===== src/rtl/wb_sevenseg_if.sv =====
// Wishbone classic bus bundle between the conbus slave port and the seven-segment scanner.
interface wb_sevenseg_if;
    logic [31:0] wb_adr_i;
    logic [31:0] wb_dat_i;
    logic [31:0] wb_dat_o;
    logic [3:0]  wb_sel_i;
    logic        wb_stb_i;
    logic        wb_cyc_i;
    logic        wb_we_i;
    logic        wb_ack_o;

    modport master (
        output wb_adr_i, wb_dat_i, wb_sel_i, wb_stb_i, wb_cyc_i, wb_we_i,
        input  wb_dat_o, wb_ack_o
    );

    modport slave (
        input  wb_adr_i, wb_dat_i, wb_sel_i, wb_stb_i, wb_cyc_i, wb_we_i,
        output wb_dat_o, wb_ack_o
    );
endinterface


===== src/rtl/wb_sevenseg_scan.sv =====
// Wishbone slave that scans a 4-digit common-anode seven-segment display.
// Define SEVENSEG_DIM_EN to add PWM brightness control through the DIM register.
module wb_sevenseg_scan #(
    parameter int clk_freq = 50000000,
    parameter int scan_hz  = 1000
) (
    input  logic         clk,
    input  logic         reset,
    wb_sevenseg_if.slave wb,
    output logic [6:0]   seg,
    output logic         dp,
    output logic [3:0]   an
);
    localparam int DIVIDER = clk_freq / scan_hz;
    localparam int PW      = $clog2(DIVIDER);
    localparam logic [PW-1:0] PRE_RELOAD = PW'(DIVIDER - 1);

    localparam logic [31:0] DATA_MASK = 32'h0000_FFFF;
    localparam logic [31:0] CTRL_MASK = 32'h0000_0FF3;
`ifdef SEVENSEG_DIM_EN
    localparam logic [31:0] DIM_MASK  = 32'h0000_000F;
    localparam logic [31:0] DIM_RESET = 32'h0000_000F;
`else
    localparam logic [31:0] DIM_MASK  = 32'h0000_0000;
    localparam logic [31:0] DIM_RESET = 32'h0000_0000;
`endif

    logic [31:0]   data_reg, ctrl_reg, raw_reg, dim_reg;
    logic [31:0]   data_next, ctrl_next, raw_next, dim_next;
    logic [31:0]   rd_data, lane_mask, wr_merge;
    logic [31:0]   dat_o_reg;
    logic          ack_reg;
    logic [PW-1:0] prescaler_reg;
    logic [1:0]    digit_reg;
    logic [6:0]    seg_reg;
    logic          dp_reg;
    logic [3:0]    an_reg;
    logic [3:0]    nibble   [4];
    logic [7:0]    raw_byte [4];
    logic [7:0]    pattern;
    logic          bus_req, wr_commit, run;
    logic [1:0]    reg_sel;
    logic          unused_adr_bits;

    function automatic logic [6:0] font(input logic [3:0] v);
        case (v)
            4'h0: font = 7'h40;
            4'h1: font = 7'h79;
            4'h2: font = 7'h24;
            4'h3: font = 7'h30;
            4'h4: font = 7'h19;
            4'h5: font = 7'h12;
            4'h6: font = 7'h02;
            4'h7: font = 7'h78;
            4'h8: font = 7'h00;
            4'h9: font = 7'h10;
            4'hA: font = 7'h08;
            4'hB: font = 7'h03;
            4'hC: font = 7'h46;
            4'hD: font = 7'h21;
            4'hE: font = 7'h06;
            default: font = 7'h0E;
        endcase
    endfunction

    generate
        for (genvar gi = 0; gi < 4; gi++) begin : g_lane
            assign lane_mask[8*gi +: 8] = {8{wb.wb_sel_i[gi]}};
            assign nibble[gi]           = data_reg[4*gi +: 4];
            assign raw_byte[gi]         = raw_reg[8*gi +: 8];
        end
    endgenerate

    assign bus_req         = wb.wb_stb_i & wb.wb_cyc_i;
    assign wr_commit       = ack_reg & bus_req & wb.wb_we_i;
    assign reg_sel         = wb.wb_adr_i[3:2];
    assign unused_adr_bits = ^{wb.wb_adr_i[31:4], wb.wb_adr_i[1:0]};

    always_comb begin
        data_next = data_reg;
        ctrl_next = ctrl_reg;
        raw_next  = raw_reg;
        dim_next  = dim_reg;
        wr_merge  = 32'h0;
        if (wr_commit) begin
            case (reg_sel)
                2'd0: begin
                    wr_merge  = (data_reg & ~lane_mask) | (wb.wb_dat_i & lane_mask);
                    data_next = wr_merge & DATA_MASK;
                end
                2'd1: begin
                    wr_merge  = (ctrl_reg & ~lane_mask) | (wb.wb_dat_i & lane_mask);
                    ctrl_next = wr_merge & CTRL_MASK;
                end
                2'd2: begin
                    wr_merge = (raw_reg & ~lane_mask) | (wb.wb_dat_i & lane_mask);
                    raw_next = wr_merge;
                end
                default: begin
                    wr_merge = (dim_reg & ~lane_mask) | (wb.wb_dat_i & lane_mask);
                    dim_next = wr_merge & DIM_MASK;
                end
            endcase
        end
    end

    always_comb begin
        case (reg_sel)
            2'd0:    rd_data = data_reg;
            2'd1:    rd_data = ctrl_reg;
            2'd2:    rd_data = raw_reg;
            default: rd_data = dim_reg;
        endcase
    end

    // {dp_n, seg} for the digit about to be shown, sampled only on the tick
    assign pattern = ctrl_reg[1] ? raw_byte[digit_reg]
                                 : {~ctrl_reg[4 + int'(digit_reg)], font(nibble[digit_reg])};

    // Clearing enable blanks at once; setting it waits for the register to settle
    assign run = ctrl_reg[0] & ctrl_next[0];

    always_ff @(posedge clk) begin
        if (reset) begin
            ack_reg       <= 1'b0;
            dat_o_reg     <= 32'h0;
            data_reg      <= 32'h0;
            ctrl_reg      <= 32'h1;
            raw_reg       <= 32'hFFFF_FFFF;
            dim_reg       <= DIM_RESET;
            prescaler_reg <= PRE_RELOAD;
            digit_reg     <= 2'd0;
            seg_reg       <= 7'h7F;
            dp_reg        <= 1'b1;
            an_reg        <= 4'hF;
        end else begin
            ack_reg   <= bus_req & ~ack_reg;
            dat_o_reg <= (bus_req & ~ack_reg) ? rd_data : 32'h0;
            data_reg  <= data_next;
            ctrl_reg  <= ctrl_next;
            raw_reg   <= raw_next;
            dim_reg   <= dim_next;
            if (!run) begin
                prescaler_reg <= PRE_RELOAD;
                digit_reg     <= 2'd0;
                seg_reg       <= 7'h7F;
                dp_reg        <= 1'b1;
                an_reg        <= 4'hF;
            end else if (prescaler_reg == '0) begin
                prescaler_reg <= PRE_RELOAD;
                digit_reg     <= digit_reg + 2'd1;
                seg_reg       <= pattern[6:0];
                dp_reg        <= pattern[7];
                an_reg        <= ctrl_reg[8 + int'(digit_reg)] ? 4'hF : ~(4'b0001 << digit_reg);
            end else begin
                prescaler_reg <= prescaler_reg - PW'(1);
                // dead-time cycle sits in the last count of every slot
                if (prescaler_reg == PW'(1)) begin
                    an_reg <= 4'hF;
                end
            end
        end
    end

`ifdef SEVENSEG_DIM_EN
    logic [3:0] pwm_reg;

    always_ff @(posedge clk) begin
        if (reset) begin
            pwm_reg <= 4'd0;
        end else begin
            pwm_reg <= pwm_reg + 4'd1;
        end
    end

    assign an = an_reg | {4{pwm_reg >= dim_reg[3:0]}};
`else
    assign an = an_reg;
`endif

    assign seg         = seg_reg;
    assign dp          = dp_reg;
    assign wb.wb_ack_o = ack_reg;
    assign wb.wb_dat_o = dat_o_reg;
endmodule


===== src/flat_wrapper.sv =====
// flat-port wrapper written by rule: the top's interface ports become plain ports
module wb_sevenseg_scan_flat 
#(
    parameter int clk_freq = 50000000,
    parameter int scan_hz  = 1000
)
  (clk, reset, seg, dp, an, wb_wb_adr_i, wb_wb_dat_i, wb_wb_sel_i, wb_wb_stb_i, wb_wb_cyc_i, wb_wb_we_i, wb_wb_dat_o, wb_wb_ack_o);
  wb_sevenseg_if wb_i ();
  input  logic clk;
  input  logic reset;
  output logic [6:0] seg;
  output logic dp;
  output logic [3:0] an;
  input wire logic [$bits(wb_i.wb_adr_i)-1:0] wb_wb_adr_i;
  input wire logic [$bits(wb_i.wb_dat_i)-1:0] wb_wb_dat_i;
  input wire logic [$bits(wb_i.wb_sel_i)-1:0] wb_wb_sel_i;
  input wire logic [$bits(wb_i.wb_stb_i)-1:0] wb_wb_stb_i;
  input wire logic [$bits(wb_i.wb_cyc_i)-1:0] wb_wb_cyc_i;
  input wire logic [$bits(wb_i.wb_we_i)-1:0] wb_wb_we_i;
  output wire logic [$bits(wb_i.wb_dat_o)-1:0] wb_wb_dat_o;
  output wire logic [$bits(wb_i.wb_ack_o)-1:0] wb_wb_ack_o;
  assign wb_i.wb_adr_i = wb_wb_adr_i;
  assign wb_i.wb_dat_i = wb_wb_dat_i;
  assign wb_i.wb_sel_i = wb_wb_sel_i;
  assign wb_i.wb_stb_i = wb_wb_stb_i;
  assign wb_i.wb_cyc_i = wb_wb_cyc_i;
  assign wb_i.wb_we_i = wb_wb_we_i;
  assign wb_wb_dat_o = wb_i.wb_dat_o;
  assign wb_wb_ack_o = wb_i.wb_ack_o;
  wb_sevenseg_scan #(.clk_freq(clk_freq), .scan_hz(scan_hz)) u_core (.clk(clk), .reset(reset), .wb(wb_i), .seg(seg), .dp(dp), .an(an));
endmodule

===== config.mk =====
export PLATFORM = asap7
export DESIGN_NAME = wb_sevenseg_scan_flat
export DESIGN_NICKNAME = d
export VERILOG_FILES = /design/src/rtl/wb_sevenseg_if.sv /design/src/rtl/wb_sevenseg_scan.sv /design/src/flat_wrapper.sv
export SDC_FILE = /design/constraint.sdc
export NUM_CORES = 1
export LEC_CHECK = 0
export ABC_AREA = 1
export CAP_MARGIN = 5
export CORE_MARGIN = 2.5
export CORE_UTILIZATION = 51
export CORNER = WC
export DETAILED_ROUTE_END_ITERATION = 7
export DONT_BUFFER_PORTS = 1
export PLACE_DENSITY = 0.72
export SETUP_SLACK_MARGIN = 50.0
export SYNTH_ARGS = -nofsm -noshare
export SYNTH_HDL_FRONTEND = slang
export SYNTH_SLANG_ARGS = --single-unit

===== constraint.sdc =====
# times in ps, capacitances in fF
create_clock -name clk -period 455 [get_ports clk]
set_input_delay 22.75 -clock clk [delete_from_list [all_inputs] [get_ports clk]]
set_output_delay 22.75 -clock clk [all_outputs]
set_load 1 [all_outputs]

* Word-level counts from Yosys, hierarchy flattened
Memory sizes are Yosys's and may differ from the RTL's. Index checks and enable logic that the tools add are counted. Widths: inputs -> output; s select.
Storage, ports and cells: register bits after elaboration 121, memories kept 1, memory bits (read-only) 112, bits of input ports 73
Memories:
- (no name shown) | words 16, width 7, rd ports 1, clocked after Yosys merged registers in 0, write ports 0, line wb_sevenseg_scan.sv:46 | case (v)
Cells by class: shift operators 1, $add $sub $neg 4, order comparisons 3, mux-type cells 19, reduce and logical (&&, ||, !) cells 9, bitwise gates (word level) 19, equal/unequal tests 3
Operators by type and width (count):
- $pmux 32 s3 | 1
- $and 32x32->32 | 2
- $lt 32x7->1 const B | 2
- $not 32->32 | 1
- $or 32x32->32 | 1
- $mux 8 | 3
- $mux 4 | 5
- $and 16x16->16 | 1
- $bmux 8 s2 | 1
- $eq 16x1->1 const B | 1
- $logic_not 16->1 | 1
- $or 16x16->16 | 1
- $sub 16x1->16 const B | 1
- $and 12x12->12 | 1
- $or 12x12->12 | 1
- $bmux 1 s5 | 2
- $bmux 4 s2 | 1
- $mux 1 | 6
- $reduce_and 2->1 | 3
- $add 4x2->5 const A | 1
- $and 1x1->1 | 5
- $add 3x2->4 const A | 1
- $not 1->1 | 4
- $not 4->4 | 1
- other kinds (10) | 11

* Depth between registers and ports, before layout
Gate-level depths: netlist (run 1).
depth after elaboration 8, depth in mapped cells 10, mapped depth without buffers 9

* Least setup slack after synthesis (run 1)
OpenSTA, ideal clock, no wires.
kind reg2reg, start register u_core.digit_reg[0], end register u_core.seg_reg[3] (netlist: u_core.seg[3]), buffers on the path 1, setup slack 52.3 ps, cell stages (with the launch flop) 11, arrival 372.7 ps, period minus slack after synthesis 402.7 ps, cells stage by stage DFFHQNx1 > INVx2 > BUFx3 > NOR2x1 > OAI21x1 > NAND2x2 > NAND2x1 > AOI21x1 > NOR2x1 > NAND2x1 > AOI21x1
On the way: word-level cells in the longest chain between the ends 6, elaborated cells between the ends (all ways) 9, those cells by class mux: 7; bitwise: 1; memory: 1
Ends and longest elaborated chain:
- start, declared | line wb_sevenseg_scan.sv:34 | logic [1:0] digit_reg;
- start signal, assigned | line wb_sevenseg_scan.sv:151 | digit_reg <= digit_reg + 2'd1;
- $not 2->3 (implied by the code) (*) | line wb_sevenseg_scan.sv:117, wb_sevenseg_scan.sv:118
- $bmux 4 s2 | line wb_sevenseg_scan.sv:118 | : {~ctrl_reg[4 + int'(digit_reg)], font(nibble[digit_reg])};
- $mux 4 (implied by the code) (2 in series) | line wb_sevenseg_scan.sv:118
- $mem_v2 16x7
- $mux 8 (*) | line wb_sevenseg_scan.sv:117 | assign pattern = ctrl_reg[1] ? raw_byte[digit_reg]
- end signal, assigned | line wb_sevenseg_scan.sv:152 | seg_reg <= pattern[6:0];
- end, declared | line wb_sevenseg_scan.sv:35 | logic [6:0] seg_reg;
Mark *: on every way between the ends. The rest lies on a longest branch, timed or not. The select of a mux whose other input is x is not followed. A chain may end at the register's enable or synchronous reset.

* Worst setup path in the final report (run 1)
Same ends and word-level chain as after synthesis.

==> reports/qor.yml, run 1 <==
run_status:
  run_status: "finished, final reports clean"
logic_synthesis:
  yosys_warnings: 1
  synth_cell_type_count: 31
  synth_comb_area_leader: "compound AO/OA/AOI/OAI gates"
  synth_compound_area_share_pct: 25.3
  syn-num-nets: 817
  synth_seq_cells: 121
  synth_xor_area_share_pct: 0.527
  ys_seq_area_share_pct: 38.7
  netlist_area_sq_um: 91.3
  synth_cells: 744
  yosys.area_share.simple_pct: 23.6
  syn_avg_cell_area_sq_um: 0.123
  synthAdderAreaFrac_pct: 0
floorplan:
  die_area_sq_um: 338
  io_pins: 118
  design.core.area_sq_um: 173
  initial_core_util_pct: 52.8
  chipWidth_um: 18.4
  die_h_um: 18.4
  rows: 48
clocking:
  cts_buffer_depth: 2
  path_clk_slew_ps: 22
  root_buffer: "BUFx4"
  cts_tree: "built"
  cts_buffers: 17
  clock_sinks: 121
  clock_latency_ps: 127
  htree_levels: 4
power_and_ir_drop:
  power.density_nw_per_um2: 5420
  irDropWorstVdd_mv: 2.35
  leakage_nw: 1490
worst_setup_path:
  crit_path_end_kind: "register"
  reg2reg_from: "u_core.digit_reg[0]"
  crit_fanout: 7
  endpoint: "u_core.seg[3]"
  required_ps: 556
  rrSetupSlack_ps: 47
  arrival_ps: 509
  start_kind: "register"
  reg2regPathDepth: 11
  critPathLaunch: "u_core.digit_reg[0]"
  crit_type: "register to register"
  rr_endpoint: "u_core.seg[3]"
timing:
  relSlewSlack_pct: 24.6
  hold_violations: 0
  finClkSkew_ps: 13.7
  slew_viol_final: 0
  timing.fmax_mhz: 2450
  worstMarginPinSlew_ps: 241
  min_period_over_period_pct: 89.7
  period_minus_slack_ps: 408
  finalSetupViolations: 0
  holdWs_ps: 2.79
  rsz0062_at_grt: "true"
  setup_tns_ps: 0
detailed_routing:
  first_iter_violations: 166
  wl_per_cell_um: 2.01
  drc: 0
  detail_route.first_pass.iterations: 4
  wl_mm: 2.05
  ant_nets: 0
  route.vias.total: 6646
  vias_per_cell: 6.53
layout:
  diodes: 0
  nets: 981
  areaGrowthSynthToFinish_pct: 23.8
  drive_gt1_share_pct: 38.9
global_route:
  grt_pass1_wl_mm: 3.23
  first_global_vias: 6457
  grt_max_degree: 42
  grt_usage_pct: 7.34
  grt_overflow: 0
hold_path:
  hp-class: "input port to register"
placement:
  place_congestion: 0.582
  dp.final_hpwl_mm: 1.44
  io_buffers: 0
job:
  drv_cap: 0
==> placed cells by master (no fill, tap or decap), drive strengths merged, types with 12 or more instances in the layout <==
cell and count:
AND2 29, AND3 26, AO21 25, AO22 27
AOI21 40, BUF 224, DFFHQN 121, INV 152
NAND2 79, NOR2 51, NOR3 12, OA21 30
OA211 20, OAI21 56
==> worst min path at each step <==
| stage | from | endpoint | slack, ps | cells after the start |
|---|---|---|---|---|
| 3_3_place_gp | reset | u_core.raw_reg[18] | 31 | 2 |
| 3_5_place_dp | reset | u_core.raw_reg[18] | 31 | 2 |
| 5_1_grt | wb_wb_dat_i[2] | u_core.raw_reg[2] | -0.5 | 6 |
| 6_report | wb_wb_dat_i[2] | u_core.raw_reg[2] | 3 | 6 |
| 4_1_cts | wb_wb_dat_i[15] | u_core.raw_reg[15] | 0.3 | 6 |
| 2_1_floorplan | wb_wb_dat_i[16] | u_core.raw_reg[16] | 34 | 2 |
==> cells by family after synthesis <==
kind of cell | count (synthesis)
flops | 121
simple gates | 217
compound gates | 203
xor+xnor | 3
buf+inv | 200
==> power breakdown <==
group          total (W)  switching (W)  internal [W]
Sequential      0.000252    0.000000900      0.000251
Clock           0.000319       0.000104      0.000215
Combinational  0.0000421      0.0000198     0.0000212
Total           0.000613       0.000124      0.000487
==> area by class of cell <==
cell class,instances,area [sq um]
repair buffers,196,15.3
clock inverters,4,0.379
multi-input cells,424,46.6
fillers,779,59.9
inverters,148,6.72
flip-flops and latches,121,35.3
clock buffers,28,5.88
well taps,96,2.80
==> critical path: stages (launching register included) <==
cell	delay, ps
DFFHQNx1	81
BUFx6f	40
BUFx2	33
NOR2x1	24
INVx1	21
AOI21x1	28
NOR2x2	41
NAND2x2	31
AOI21x1	25
NOR2x1	21
NAND2x1	16
AOI21x1	17
==> layer usage <==
| layer | up-vias | track usage (%) | routed length [um] |
|---|---|---|---|
| M7 | - | 0 | 0 |
| M6 | 0 | 0 | 0 |
| M5 | 2 | 2.74 | 96 |
| M4 | 89 | 3.05 | 211 |
| M3 | 374 | 15.3 | 1040 |
| M2 | 3495 | 14.5 | 695 |
| M1 | 2686 | - | - |
==> synth_stat cells <==
library cell	count	area share, %
AND2x2	29	2.8
AND3x1	25	2.4
AND3x4	1	0.22
AND4x1	1	0.11
AO21x1	25	2.4
AO22x1	27	3.9
AOI21x1	40	5.1
AOI22x1	3	0.48
BUFx2	34	2.7
BUFx3	12	1.1
BUFx4f	4	0.51
BUFx6f	2	0.32
DFFHQNx1	121	39
INVx1	140	6.7
INVx2	7	0.45
INVx3	1	0.080
NAND2x1	75	7.2
NAND2x2	4	0.64
NAND3x1	7	1.2
NAND3x2	2	0.64
NOR2x1	43	4.1
NOR2x2	7	1.1
NOR3x1	12	2.1
OA211x2	20	2.6
OA21x2	30	3.4
OAI21x1	56	7.2
OAI22x1	2	0.32
OR3x1	9	0.86
OR4x1	2	0.22
XNOR2x2	2	0.35
XOR2x2	1	0.18
==> per-stage QoR <==
step / instances / util, % / setup slack (ps) / power [W] / area (sq um)
after floorplan: 744 / - / 52.3 / 0.000280 / 91.3
after CTS: 990 / 63.4 / 47.3 / 0.000612 / 110
after global placement: 803 / 52.7 / 15.0 / 0.000281 / 91.1
after detailed placement: 803 / 52.7 / 8.61 / 0.000282 / 91.1
final: 1017 / 65.4 / 46.8 / 0.000613 / 113
after global routing: 1017 / 65.4 / 31.4 / 0.000625 / 113
==> what timing repair did <==
| item | 4_1_cts | 5_1_grt |
|---|---|---|
| hold endpoints to repair | 112 | 11 |
| endpoints found under the setup margin | 19 | 32 |
| hold buffers | 139 | 5 |
| resized for setup | 13 | 32 |
| pin swaps | 3 | 15 |
| setup buffers | 16 | 20 |
| cloned | 0 | 2 |
No activity file was read; power rests on OpenSTA's default activity.
==> run 2: changes to the inputs <==
- BUFFER_PORTS_ARGS: not set -> -buffer_cell BUFx2_ASAP7_75t_R
- DONT_BUFFER_PORTS: 1 -> not set
- PLACE_DENSITY: 0.72 -> 0.78
==> reports/qor.yml, run 2 (synthesis results as in run 1) <==
power_and_ir_drop:
  irDropWorstVdd_mv: 2.17  # -7.5%
  power.density_nw_per_um2: 5400  # -0.33%
  leakage_nw: 1600  # +7.3%
detailed_routing:
  ant_nets: 0  # unchanged
  m2Wirelength_um: 681  # -2.0%
  wl_m3_mm: 1.09  # +4.0%
  vias_per_cell: 6.64  # +1.6%
  dr_wl_m4_um: 201  # -4.7%
  route.vias.total: 6913  # +4.0%
  drc: 0  # unchanged
  detail_route.first_pass.iterations: 4  # unchanged
  first_iter_violations: 123  # -26%
  wl_mm: 2.04  # -0.24%
  wl_per_cell_um: 1.96  # -2.5%
timing:
  holdWs_ps: 6.65  # +3.85 ps
  finClkSkew_ps: 8.16  # -5.55 ps
  finalSetupViolations: 0  # unchanged
  slew_viol_final: 0  # unchanged
  min_period_over_period_pct: 89.3  # -0.39 points
  setup_tns_ps: 0  # unchanged
  period_minus_slack_ps: 406  # -1.77 ps
  worstMarginPinSlew_ps: 172  # -68.9 ps
  hold_violations: 0  # unchanged
  timing.fmax_mhz: 2460  # +0.43%
  rsz0062_at_grt: "true"
  relSlewSlack_pct: 46.2  # +22 points
floorplan:
  die_h_um: 18.4  # unchanged
  io_pins: 118  # unchanged
  die_area_sq_um: 338  # unchanged
  initial_core_util_pct: 52.8  # unchanged
  design.core.area_sq_um: 173  # unchanged
  chipWidth_um: 18.4  # unchanged
  rows: 48  # unchanged
placement:
  dp.final_hpwl_mm: 1.49  # +3.0%
  place_congestion: 0.558  # -4.1%
  io_buffers: 87  # +87
hold_path:
  hp-class: "input port to register"
global_route:
  grt_max_degree: 42  # unchanged
  grt_pass1_wl_mm: 3.24  # +0.15%
  grt_usage_pct: 7.35  # about the same
  grt_overflow: 0  # unchanged
  first_global_vias: 6580  # +1.9%
layout:
  final_common_cell: "BUFx2"
  drive_gt1_share_pct: 41.3  # +2.4 points
  areaGrowthSynthToFinish_pct: 27.3
  diodes: 0  # unchanged
  nets: 1005  # +2.4%
  most-common-layout-cells: "BUFx2 (193), INVx1 (135), DFFHQNx1 (121)"
clocking:
  cts_buffer_depth: 2  # unchanged
  path_clk_slew_ps: 22  # about the same
  htree_levels: 4  # unchanged
  clock_latency_ps: 125  # -3 ps
  root_buffer: "BUFx4"
  clock_sinks: 121  # unchanged
  cts_tree: "built"
  cts_buffers: 17  # unchanged
worst_setup_path:
  cpMaxStageDelayCell: "DFFHQNx1"
  worstPathCellList: "BUFx6f > BUFx12f > BUFx6f > NAND2x2 > AOI21x1 > NOR2x2 > BUFx6f > OAI21x1 > OAI21x1 > OAI21x1 > AOI21x1"
  rrSetupSlack_ps: 49  # +2 ps
  crit_fanout: 6  # -1
  arrival_ps: 505  # -4 ps
  crit_type: "register to register"
  crit_path_end_kind: "register"
  start_kind: "register"
  slowest_delay_ps: 80  # about the same
  required_ps: 554  # -2 ps
job:
  drv_cap: 0  # unchanged
run_status:
  run_status: "finished, final reports clean"
run 2: cell count changes in the layout (fill, tap and decap cells not counted), sizes merged:
cell / previous run / this run
NOR2: 51 / 50
BUF: 224 / 244
INV: 152 / 157
run 2: layout make-up:
class                           instances  area [sq um]
Multi-Input combinational cell        423          46.8
Sequential cell                       121          35.3
Clock buffer                           24          5.88
Fill cell                             783          56.7
Tap cell                               96          2.80
Clock inverter                          8         0.714
Timing Repair Buffer                  220          17.9
Inverter                              148          6.74
Timing Repair inverter                  1        0.0729
run 2: per-stage QoR:
| stage | std cells | setup slack [ps] | total power (W) | utilization (%) | cell area, sq um |
|---|---|---|---|---|---|
| floorplan | 744 | 52.3 | 0.000280 | - | 91.3 |
| finish | 1041 | 48.6 | 0.000628 | 67.2 | 116 |
| global route | 1041 | 38.6 | 0.000640 | 67.2 | 116 |
| detailed placement | 891 | 27.4 | 0.000290 | 56.4 | 97.5 |
| global placement | 891 | 35.6 | 0.000289 | 56.4 | 97.5 |
| CTS | 1032 | 53.3 | 0.000629 | 65.9 | 114 |
run 2: worst max-delay path: cells and delay by family, from the launching register on:
kind / cells / cell delay, ps
compound gates: 5 / 104
buf+inv: 4 / 136
flops: 1 / 80
simple gates: 2 / 56
run 2: where the power goes:
| part | internal (W) | switching, W |
|---|---|---|
| Sequential | 0.000250 | 0.000000916 |
| Combinational | 0.0000205 | 0.0000194 |
| Clock | 0.000225 | 0.000110 |
| Total | 0.000496 | 0.000130 |
run 2: path summary, 6_finish.rpt:
path / startpoint / end / cells past startpoint
hold / removal: wb_wb_dat_i[17] / u_core.raw_reg[17] / 6
setup / recovery: u_core.digit_reg[0] / u_core.seg[0] / 11
setup reg to reg: u_core.digit_reg[0] / u_core.seg[0] / 11
hold reg to reg: u_core.raw_reg[21] / u_core.raw_reg[21] / 1
run 2: repair_timing:
action                                 4_1_cts  5_1_grt
pin swaps                                   12       32
setup endpoints to repair                   24       38
setup buffers                               19        8
hold buffers                                88        1
endpoints found under the hold margin       63        1
resized for setup                           29       33
cloned                                       2        0
run 2: metal layers:
metal / vias up / part of all wire [%] / global-route usage, %
M2: 3668 / 33 / 14.3
M7: - / 0 / 0
M5: 0 / 3.5 / 2.02
M3: 424 / 53 / 16.2
M6: 0 / 0 / 0
M1: 2732 / - / -
M4: 89 / 9.8 / 2.77
==> run 3: changes to the inputs <==
- ABC_AREA: 1 -> not set
==> reports/qor.yml, run 3 <==
layout:
  most-common-layout-cells: "BUFx2 (213), DFFHQNx1 (120), NAND2x1 (107)"
  diodes: 0  # unchanged
  final_util_pct: 65.5  # -1.7 points
  areaGrowthSynthToFinish_pct: 23.3
  final_common_cell: "BUFx2"
  nets: 945  # -6.0%
  drive_gt1_share_pct: 46.6  # +5.3 points
placement:
  place_congestion: 0.573  # +2.8%
  io_buffers: 87  # unchanged
  dp.final_hpwl_mm: 1.44  # -3.1%
job:
  drv_cap: 0  # unchanged
timing:
  finalSetupViolations: 0  # unchanged
  hold_violations: 0  # unchanged
  finClkSkew_ps: 7.54  # -0.629 ps
  min_period_over_period_pct: 94.0  # +4.7 points
  setup_tns_ps: 0  # unchanged
  slew_viol_final: 0  # unchanged
  period_minus_slack_ps: 428  # +21.3 ps
  timing.fmax_mhz: 2340  # -5.0%
  relSlewSlack_pct: 33.5  # -13 points
  worstMarginPinSlew_ps: 213  # +40.6 ps
  rsz0062_at_grt: "true"
logic_synthesis:
  netlist_area_sq_um: 88.1  # -3.5%
  synth_cell_type_count: 40  # +29%
  ys_seq_area_share_pct: 40.1  # +1.4 points
  async_flop_share_pct: 0  # unchanged
  synth_flop_cell: "DFFHQNx1"
  yosysMostFrequentCell: "DFFHQNx1"
  syn-num-nets: 774  # -5.3%
  ys_top_cells_by_count: "DFFHQNx1 (121), NAND2x1 (109), INVx1 (76)"
  yosysTopAreaCell: "DFFHQNx1"
  syn_avg_cell_area_sq_um: 0.126  # +2.4%
  yosys_warnings: 1  # unchanged
  synth_seq_cells: 121  # unchanged
  synth_top_area_share_pct: 40.1  # +1.4 points
  synthTopCellsByArea: "DFFHQNx1 (40%), NAND2x1 (11%), AO21x1 (6.9%)"
  synth_cells: 701  # -5.8%
detailed_routing:
  wl_per_cell_um: 1.99  # +1.4%
  route.vias.total: 6559  # -5.1%
  dr_wl_m4_um: 178  # -11%
  wl_mm: 1.95  # -4.6%
  m2Wirelength_um: 729  # +7.0%
  wl_m3_um: 947  # -13%
  first_iter_violations: 229  # +86%
  vias_per_cell: 6.70  # +0.89%
  drc: 0  # unchanged
  ant_nets: 0  # unchanged
  detail_route.first_pass.iterations: 4  # unchanged
global_route:
  grt_max_degree: 26  # -38%
  grt_usage_pct: 7.18  # -0.17 points
  grt_overflow: 0  # unchanged
  first_global_vias: 6116  # -7.1%
  grt_pass1_wl_mm: 3.03  # -6.4%
floorplan:
  die_area_sq_um: 329  # -2.6%
  die_h_um: 18.1  # -1.3%
  chipWidth_um: 18.1  # -1.3%
  rows: 47  # -2.1%
  design.core.area_sq_um: 166  # -4.1%
  io_pins: 118  # unchanged
  initial_core_util_pct: 53.1  # +0.31 points
worst_setup_path:
  crit_fanout: 7  # +1
  crit_top_cell: "OA211x2"
  start_kind: "register"
  crit_path_end_kind: "register"
  arrival_ps: 548  # +43 ps
  crit_type: "register to register"
  cpMaxStageDelayCell: "DFFHQNx2"
  required_ps: 576  # +22 ps
  slowest_delay_ps: 110  # +29 ps
  worstPathCellList: "BUFx6f > NAND2x1 > OA211x2 > OR2x2 > OA211x2 > OR3x1 > AO21x2"
run_status:
  run_status: "finished, final reports clean"
clocking:
  htree_levels: 4  # unchanged
  root_buffer: "BUFx4"
  clock_latency_ps: 124  # about the same
  cts_buffers: 17  # unchanged
  cts_buffer_depth: 2  # unchanged
  clock_sinks: 121  # unchanged
  path_clk_slew_ps: 23  # about the same
  cts_tree: "built"
power_and_ir_drop:
  leakage_nw: 1560  # -2.4%
  power_w: 0.000613  # -2.3%
  power.density_nw_per_um2: 5650  # +4.5%
  irDropWorstVdd_mv: 3.14  # +45%
hold_path:
  hp-class: "input port to register"
-- run 3: changes by cell type after synthesis, sizes merged, moves of 12 or more --
cell   previous run  this run
AO21             25        70
OR2               0        22
OAI21            56         3
OR3               9        24
INV             148        78
AO22             27         0
NOR2             50        21
NAND2            79       110
BUF              52        72
AND4              1        16
OA211            20        50
AOI21            40         4
OA21             30        12
NOR3             12         0
-- run 3: where the power goes --
part	internal (W)	switching, W	leakage (nW)
sequential	0.000251	0.00000100	350
combinational	0.0000190	0.0000170	1080
clock	0.000215	0.000109	132
total	0.000485	0.000127	1560
-- run 3: routing by layer --
| metal | part of all wire [%] | GRT usage (%) | vias to the layer above |
|---|---|---|---|
| M1 | - | - | 2647 |
| M4 | 9.1 | 2.57 | 81 |
| M3 | 49 | 14.6 | 381 |
| M6 | 0 | 0 | 0 |
| M2 | 37 | 15.1 | 3448 |
| M7 | 0 | 0 | - |
| M5 | 4.7 | 2.49 | 2 |
-- run 3: cells by family after synthesis --
family                     after synthesis  synth area share, %
DFF                                    121                 40.1
xor gates and xnor gates                12                 2.18
and+or+nand+nor                        252                 26.2
buffers and inverters                  150                 10.8
AOI/OAI and AO/OA                      165                 20.6
adders and majority gates                1                0.149
-- run 3: worst max-delay path, delay by kind of cell (launching register included) --
kind	cells	cell delay (ps)
AO/OA/AOI/OAI	3	161
buffers and inverters	1	44
flip-flops	1	110
AND/OR/NAND/NOR	3	108
-- run 3: worst paths after layout --
path                  startpoint                     end  slack (ps)  cells after the start
max          u_core.digit_reg[0]           u_core.seg[2]          27                      7
min               wb_wb_dat_i[8]      u_core.data_reg[8]           6                      4
max reg2reg  u_core.digit_reg[0]           u_core.seg[2]          27                      7
min reg2reg   u_core.raw_reg[17]  u_core.wb.wb_dat_o[17]          87                      1
-- run 3: repair_timing --
action	in CTS	in global routing
endpoints found under the setup margin	42	28
setup buffers	12	7
hold buffers	79	7
gates cloned	2	0
gates resized for setup	15	4
pin swaps	20	6
hold endpoints to repair	69	10
-- run 3: area by class of cell --
type	count	area, sq um
Clock inverter	8	0.744
Fill cell	759	57.2
Sequential cell	121	35.3
Multi-Input combinational cell	431	44.0
Clock buffer	24	5.64
Timing Repair Buffer	223	16.8
Inverter	78	3.48
Tap cell	94	2.74
-- run 3: metrics by stage --
step                      setup slack (ps)  cells  instance area (sq um)  hold slack (ps)
final                                 27.2    979                    109             5.96
after global routing                  20.4    979                    109           -0.118
after CTS                             32.9    965                    107            0.359
after detailed placement              15.4    840                   93.7             80.9
after global placement                22.9    840                   93.7             80.6
after floorplan                       42.5    701                   88.3             62.8
